**src/rtl/dmem_arbiter.sv**
```systemverilog
// dmem_arbiter: shares one data_memory port between p0 (LSU) and p1 (debug/DMA), one transaction in flight.
// Optional misaligned-access trapping is enabled by defining DMEM_ARB_ALIGN_CHECK_EN.
module dmem_arbiter #(
    parameter int ADDR_W     = 32,
    parameter bit FIXED_PRIO = 1'b0
) (
    input  logic              clk,
    input  logic              reset,
    input  logic              p0_req_valid,
    output logic              p0_req_ready,
    input  logic [ADDR_W-1:0] p0_req_addr,
    input  logic [31:0]       p0_req_wdata,
    input  logic              p0_req_write,
    input  logic [1:0]        p0_req_size,
    input  logic              p0_req_unsigned,
    output logic              p0_rsp_valid,
    input  logic              p0_rsp_ready,
    output logic [31:0]       p0_rsp_rdata,
    output logic              p0_rsp_err,
    input  logic              p1_req_valid,
    output logic              p1_req_ready,
    input  logic [ADDR_W-1:0] p1_req_addr,
    input  logic [31:0]       p1_req_wdata,
    input  logic              p1_req_write,
    input  logic [1:0]        p1_req_size,
    input  logic              p1_req_unsigned,
    output logic              p1_rsp_valid,
    input  logic              p1_rsp_ready,
    output logic [31:0]       p1_rsp_rdata,
    output logic              p1_rsp_err,
    output logic [31:0]       mem_address,
    output logic [31:0]       mem_write_data,
    output logic              mem_read,
    output logic              mem_write,
    output logic [1:0]        mem_size,
    output logic              mem_unsigned_load,
    input  logic [31:0]       mem_read_data
);
    typedef enum logic [1:0] {
        S_IDLE   = 2'd0,
        S_ACCESS = 2'd1,
        S_RESP   = 2'd2
    } state_t;

    state_t      r_state;
    logic        r_last_grant;
    logic        r_owner;
    logic        r_write;
    logic        r_misal;
    logic [31:0] r_mem_address;
    logic [31:0] r_mem_write_data;
    logic        r_mem_read;
    logic        r_mem_write;
    logic [1:0]  r_mem_size;
    logic        r_mem_unsigned;
    logic [1:0]  r_rsp_valid;
    logic [1:0]  r_rsp_err;
    logic [31:0] r_rsp_rdata [2];

    logic              w_idle;
    logic              w_grant_p1;
    logic              w_handshake;
    logic [ADDR_W-1:0] w_sel_addr;
    logic [31:0]       w_sel_wdata;
    logic              w_sel_write;
    logic [1:0]        w_sel_size;
    logic              w_sel_unsigned;
    logic              w_misal;
    logic [1:0]        w_rsp_ready;

    // Reset gates the ready pulses so every output reads 0 while reset is held.
    assign w_idle      = (r_state == S_IDLE) && !reset;
    assign w_grant_p1  = p1_req_valid && (!p0_req_valid || (!FIXED_PRIO && !r_last_grant));
    assign w_handshake = w_idle && (p0_req_valid || p1_req_valid);
    assign w_rsp_ready = {p1_rsp_ready, p0_rsp_ready};

    assign p0_req_ready = w_idle && p0_req_valid && !w_grant_p1;
    assign p1_req_ready = w_idle && w_grant_p1;

    assign w_sel_addr     = w_grant_p1 ? p1_req_addr     : p0_req_addr;
    assign w_sel_wdata    = w_grant_p1 ? p1_req_wdata    : p0_req_wdata;
    assign w_sel_write    = w_grant_p1 ? p1_req_write    : p0_req_write;
    assign w_sel_size     = w_grant_p1 ? p1_req_size     : p0_req_size;
    assign w_sel_unsigned = w_grant_p1 ? p1_req_unsigned : p0_req_unsigned;

`ifdef DMEM_ARB_ALIGN_CHECK_EN
    assign w_misal = ((w_sel_size == 2'b01) && w_sel_addr[0]) ||
                     ((w_sel_size == 2'b10) && (w_sel_addr[1:0] != 2'b00));
`else
    assign w_misal = 1'b0;
`endif

    always_ff @(posedge clk or posedge reset) begin
        if (reset) begin
            r_state          <= S_IDLE;
            r_last_grant     <= 1'b1;
            r_owner          <= 1'b0;
            r_write          <= 1'b0;
            r_misal          <= 1'b0;
            r_mem_address    <= '0;
            r_mem_write_data <= '0;
            r_mem_read       <= 1'b0;
            r_mem_write      <= 1'b0;
            r_mem_size       <= '0;
            r_mem_unsigned   <= 1'b0;
            r_rsp_valid      <= '0;
            r_rsp_err        <= '0;
            r_rsp_rdata[0]   <= '0;
            r_rsp_rdata[1]   <= '0;
        end else begin
            case (r_state)
                S_IDLE: begin
                    if (w_handshake) begin
                        r_owner          <= w_grant_p1;
                        r_last_grant     <= w_grant_p1;
                        r_write          <= w_sel_write;
                        r_misal          <= w_misal;
                        r_mem_address    <= 32'(w_sel_addr);
                        r_mem_write_data <= w_sel_wdata;
                        r_mem_size       <= w_sel_size;
                        r_mem_unsigned   <= w_sel_unsigned;
                        r_mem_read       <= !w_sel_write && !w_misal;
                        r_mem_write      <= w_sel_write && !w_misal;
                        r_state          <= S_ACCESS;
                    end
                end
                S_ACCESS: begin
                    r_rsp_valid[r_owner] <= 1'b1;
                    r_rsp_err[r_owner]   <= r_misal;
                    r_rsp_rdata[r_owner] <= (r_write || r_misal) ? 32'd0 : mem_read_data;
                    r_mem_address        <= '0;
                    r_mem_write_data     <= '0;
                    r_mem_read           <= 1'b0;
                    r_mem_write          <= 1'b0;
                    r_mem_size           <= '0;
                    r_mem_unsigned       <= 1'b0;
                    r_state              <= S_RESP;
                end
                S_RESP: begin
                    if (w_rsp_ready[r_owner]) begin
                        r_rsp_valid[r_owner] <= 1'b0;
                        r_rsp_err[r_owner]   <= 1'b0;
                        r_rsp_rdata[r_owner] <= '0;
                        r_state              <= S_IDLE;
                    end
                end
                default: r_state <= S_IDLE;
            endcase
        end
    end

    assign mem_address       = r_mem_address;
    assign mem_write_data    = r_mem_write_data;
    assign mem_read          = r_mem_read;
    assign mem_write         = r_mem_write;
    assign mem_size          = r_mem_size;
    assign mem_unsigned_load = r_mem_unsigned;

    assign p0_rsp_valid = r_rsp_valid[0];
    assign p1_rsp_valid = r_rsp_valid[1];
    assign p0_rsp_rdata = r_rsp_rdata[0];
    assign p1_rsp_rdata = r_rsp_rdata[1];
    assign p0_rsp_err   = r_rsp_err[0];
    assign p1_rsp_err   = r_rsp_err[1];
endmodule

```
**config.mk**
```make
export PLATFORM = asap7
export DESIGN_NAME = dmem_arbiter
export DESIGN_NICKNAME = d
export VERILOG_FILES = /design/src/rtl/dmem_arbiter.sv
export SDC_FILE = /design/constraint.sdc
export NUM_CORES = 1
export LEC_CHECK = 0
export BUFFER_PORTS_ARGS = -buffer_cell BUFx2_ASAP7_75t_R
export CORE_MARGIN = 0.5
export CORE_UTILIZATION = 46
export CORNER = TC
export DETAILED_ROUTE_END_ITERATION = 7
export GPL_TIMING_DRIVEN = 1
export PLACE_DENSITY = 0.87
export SLEW_MARGIN = 20
export SYNTH_ARGS = -nofsm -noshare
export SYNTH_HDL_FRONTEND = slang
export SYNTH_SLANG_ARGS = --single-unit
```
**constraint.sdc**
```tcl
# times in ps, capacitances in fF
create_clock -name clk -period 930 [get_ports clk]
set_input_delay 186 -clock clk [delete_from_list [all_inputs] [get_ports clk]]
set_output_delay 186 -clock clk [all_outputs]
set_load 1 [all_outputs]
```
# After elaboration in Yosys (flattened, before gate mapping)
# Cells that the tools add are included.
# op_classes
n_lt_le_gt_ge	4
n_eq_ne	4
mux	34
n_bitwise	7
n_reduce_logical	22
# ops
cell	n
$mux 32	6
$pmux 32 s2	2
$pmux 64 s2	1
$and 64x64->64	1
$bwmux 64	1
$mux 64	1
$not 64->64	1
$demux 32 s1	1
$mux 2	6
$pmux 2 s2	3
$logic_and 1x1->1	8
$mux 1	8
$reduce_and 2->1	4
$pmux 1 s2	3
$pmux 2 s3	1
$logic_not 1->1	5
$and 2x2->2	2
$ne 2x2->1 const B	2
$reduce_bool 2->1	2
$eq 2x1->1 const B	1
$eq 2x2->1 const B	1
$ge 2x2->1 const B	1
$logic_not 2->1	1
$logic_or 1x1->1	2
other kinds (7)	7
# totals
regBits	142
input_bits	174
out_inout_bits	139
elab_cells	85

# Logic depth before layout (Yosys ltp)
# depth
ltp_word	9
ltp_mapped	8
depth_no_buf	4

# Worst setup path after synthesis
# No wires, ideal clock.
# synth_path
kind	in2out
startpoint	input port reset
endpoint	output port p1_req_ready
t_arrival_ps	743.1
required_time_ps	744.0
slack_ps	0.9
path_stages	4
path_cell_list	INVx1 > AND3x1 > OA211x2 > BUFx2
# synth_between
elab_chain_len	3
# synth_lines
element	line_no	text
start, declared	8	input logic reset,
$logic_not 1->1 (no source line)	--	
$logic_and 1x1->1	72	assign w_idle = (r_state == S_IDLE) && !reset;
$logic_and 1x1->1	78	assign p1_req_ready = w_idle && w_grant_p1;
end, declared	21	output logic p1_req_ready,
# Every way passes these cells.

# Final worst setup path
# layout_path
startpoint	input port p1_req_valid
endpoint	output port p0_req_ready
# layout_between
elab_chain_len	3
# layout_lines
element	line_no	text
start, declared	20	input logic p1_req_valid,
$logic_and 1x1->1	73	assign w_grant_p1 = p1_req_valid && (!p0_req_valid || (!FIXED_PRIO && !r_last_grant));
$logic_not 1->1	77	assign p0_req_ready = w_idle && p0_req_valid && !w_grant_p1;
$logic_and 1x1->1	77	
end, declared	10	output logic p0_req_ready,
# Every way passes these cells.

==> impl_metrics.json <==
{
  "hold_path.class": "register to register",
  "finalWeightedCongestion": 0.553,
  "placement.io_buffers": 312,
  "setup.worst_path.start_class": "input pin",
  "critical_path.max_stage_delay_ps": 91,
  "cts_setup_buffers": 0,
  "max-slew-margin-rel_pct": 21.6,
  "synth_area_um2": 109,
  "rsz0062_at_grt": "false",
  "synth_cell_types": 23,
  "vias": 8670,
  "xor_xnor_portion_of_the_synthesized_cell_area_pct": 0,
  "postSynthRegisterBits": 142,
  "tritoncts.num_buffers": 17,
  "placed_cells_incl_taps": 1166,
  "p_per_area_mw_per_mm2": 6280,
  "critical_path.most_common_cell": "BUFx2_ASAP7_75t_R",
  "mostFrequentLayoutCell": "BUFx2_ASAP7_75t_R",
  "crit_path_kind": "input pin to primary output",
  "antenna-diode-count": 0,
  "fill_cells": 1130,
  "report.final.setup_viol": 0,
  "layout.cells.most_common_list": "BUFx2_ASAP7_75t_R, DFFASRHQNx1_ASAP7_75t_R, TIEHIx1_ASAP7_75t_R, INVx1_ASAP7_75t_R, AOI211x1_ASAP7_75t_R",
  "slowest_stage": "BUFx2_ASAP7_75t_R",
  "finalInstanceArea_um2": 141,
  "worst-slew-pin-transition_ps": 251,
  "pin_count": 313,
  "min_period_ps": 643,
  "max-vdd-ir-drop_v": 0.00291,
  "clock_input_transition_at_the_sequential_cells_of_the_worst_setup_and_hold_paths_ps": 16,
  "cts-root-buf": "BUFx4_ASAP7_75t_R",
  "cts-htree-levels": 4,
  "ctsHoldBuffers": 0,
  "wire_per_inst_um": 2.17,
  "run_status": "finished clean",
  "worst_hold_slack_ps": 62.6,
  "critical_path_capture_point_type": "primary output",
  "die_x_um": 16.4,
  "synth_ff_type": "DFFASRHQNx1_ASAP7_75t_R",
  "power_leakage_nw": 83.2,
  "stdcell_count": 1198,
  "drt_pre_antenna_iters": 4,
  "critPathRequiredTime_ps": 744,
  "floorplan.core_area_um2": 232,
  "avgViaCountPerCell": 7.24,
  "die_y_um": 16.4,
  "rows": 56,
  "cp_cell_sequence": "BUFx2 > INVx2 > AO21x2 > AND3x1 > BUFx2",
  "reported_max_cap_violation_count": 0,
  "totalPowerFinal_w": 0.000888,
  "initial_core_util_pct": 47.2,
  "maxSlewViolCount": 0,
  "cts_num_sinks": 142,
  "grt_max_degree": 74,
  "synth.yosys.seq_area_share_pct": 49.2,
  "synth_adder_area_share_pct": 0,
  "final_layout_size_suffix_gt1_share_pct": 40.6,
  "post-route-drc-count": 0,
  "tritoncts_clock_tree": "done",
  "first_global_vias": 8210,
  "post_synth_and_or_nand_nor_area_fraction_pct": 1.91,
  "wire_length_of_the_first_global_routing_pass_mm": 4.06,
  "finalHoldViolCount": 0,
  "synth_warnings": 1,
  "area_growth_syn_to_layout_pct": 29.2,
  "design.die.area_um2": 270,
  "max_clock_freq_ghz": 1.56,
  "dpl_hpwl_mm": 1.79,
  "cts.path.max_buffers": 2,
  "wirelength_mm": 2.60,
  "tns_ps": 0,
  "finalNetCount": 1247,
  "proportion_of_register_bits_with_asynchronous_set_or_reset_after_synthesis_pct": 100,
  "layout_worst_path_cycle_share_pct": 69.1,
  "insertion_delay_ps": 82,
  "drtIter0Drc": 224,
  "dpl_cell_area_um2": 136,
  "synth.avg_cell_area_um2": 0.164,
  "critPathMaxFanout": 71,
  "postSynthCellCount": 666,
  "worst_setup_skew_after_layout_ps": 4.25,
  "ant_nets": 0,
  "cts_resized": 0,
  "grt-ovfl-total": 0,
  "worst-endpoint-arrival_ps": 457,
  "synth_compound_gate_area_share_pct": 37.3,
  "globalRouteTotalUtil_pct": 11.7,
  "synth_comb_area_leader": "compound AO/OA/AOI/OAI gates"
}
## critical path: cells and delay by family
| kind | cells | cell delay (ps) |
|---|---|---|
| AND/OR/NAND/NOR | 1 | 39 |
| buffers and inverters | 3 | 133 |
| AO/OA/AOI/OAI | 1 | 81 |
## state kept, by name, summed over array words and instances (netlist names)
| name | count |
|---|---|
| p1_rsp_rdata | 32 |
| mem_write | 1 |
| mem_size | 2 |
| r_owner | 1 |
| mem_unsigned_load | 1 |
| mem_read | 1 |
| r_rsp_err | 2 |
| mem_write_data | 32 |
| r_state | 2 |
| r_write | 1 |
| mem_address | 32 |
| r_last_grant | 1 |
| r_rsp_valid | 2 |
| p0_rsp_rdata | 32 |
## metal layers
metal	track usage, %	part of all wire, %	wire length (um)	up-vias
M1	-	-	-	3096
M2	28.4	33	853	4602
M3	21.8	47	1220	810
M4	4.64	16	429	160
M5	3.18	3.8	100	2
M6	0	0.12	3	0
M7	0	0	0	-
## worst paths after layout
check,start,end,slack [ps],depth (start not counted)
setup reg to reg,r_last_grant$_DFFE_PP1P_,mem_address[1]$_DFFE_PP0P_,488,6
max in group asynchronous,reset,mem_write$_DFFE_PP0P_,582,3
hold / removal,mem_address[21]$_DFFE_PP0P_,mem_address[21]$_DFFE_PP0P_,63,1
min in group asynchronous,reset,mem_read$_DFFE_PP0P_,140,2
setup / recovery,p1_req_valid,p0_req_ready,287,5
hold reg to reg,mem_address[21]$_DFFE_PP0P_,mem_address[21]$_DFFE_PP0P_,63,1
## synthesized netlist by cell type (4+ instances only)
master	n	area [um2]
BUFx2_ASAP7_75t_R	53	3.86
AO21x1_ASAP7_75t_R	7	0.612
OA211x2_ASAP7_75t_R	72	8.40
AOI211x1_ASAP7_75t_R	137	24.0
INVx2_ASAP7_75t_R	4	0.233
DFFASRHQNx1_ASAP7_75t_R	142	53.8
BUFx3_ASAP7_75t_R	9	0.787
INVx1_ASAP7_75t_R	142	6.21
BUFx6f_ASAP7_75t_R	6	0.875
AND3x1_ASAP7_75t_R	4	0.350
AO32x1_ASAP7_75t_R	64	7.46
AND2x2_ASAP7_75t_R	6	0.525
## metrics by stage
stage / util (%) / setup slack, ps
after floorplan: - / 0.911
after global placement: 58.7 / 293
after detailed placement: 58.7 / 293
after CTS: 60.9 / 292
after global routing: 60.9 / 277
final: 60.9 / 287
## cells by family (layout without fill, tap and decap cells)
logic type,Yosys count,count (layout)
buf+inv,217,496
flops,142,142
compound gates,283,283
simple gates,23,23
other cells,1,142
## layout make-up
type / instances / area, um2 / area share (%)
Sequential cell: 142 / 53.8 / 38.1
Multi-Input combinational cell: 306 / 42.9 / 30.3
Timing Repair Buffer: 318 / 23.3 / 16.5
Tap cell: 112 / 3.27 / 2.31
Tie cell: 142 / 6.21 / 4.40
Clock inverter: 12 / 1.47 / 1.04
Clock buffer: 20 / 3.82 / 2.70
Inverter: 146 / 6.50 / 4.60
## power breakdown
| group | switching (W) | internal [W] |
|---|---|---|
| clock | 0.0000807 | 0.0000922 |
| sequential | 0.0000458 | 0.000290 |
| combinational | 0.000212 | 0.000167 |
| total | 0.000338 | 0.000550 |
No activity file was read; power rests on OpenSTA's default activity.
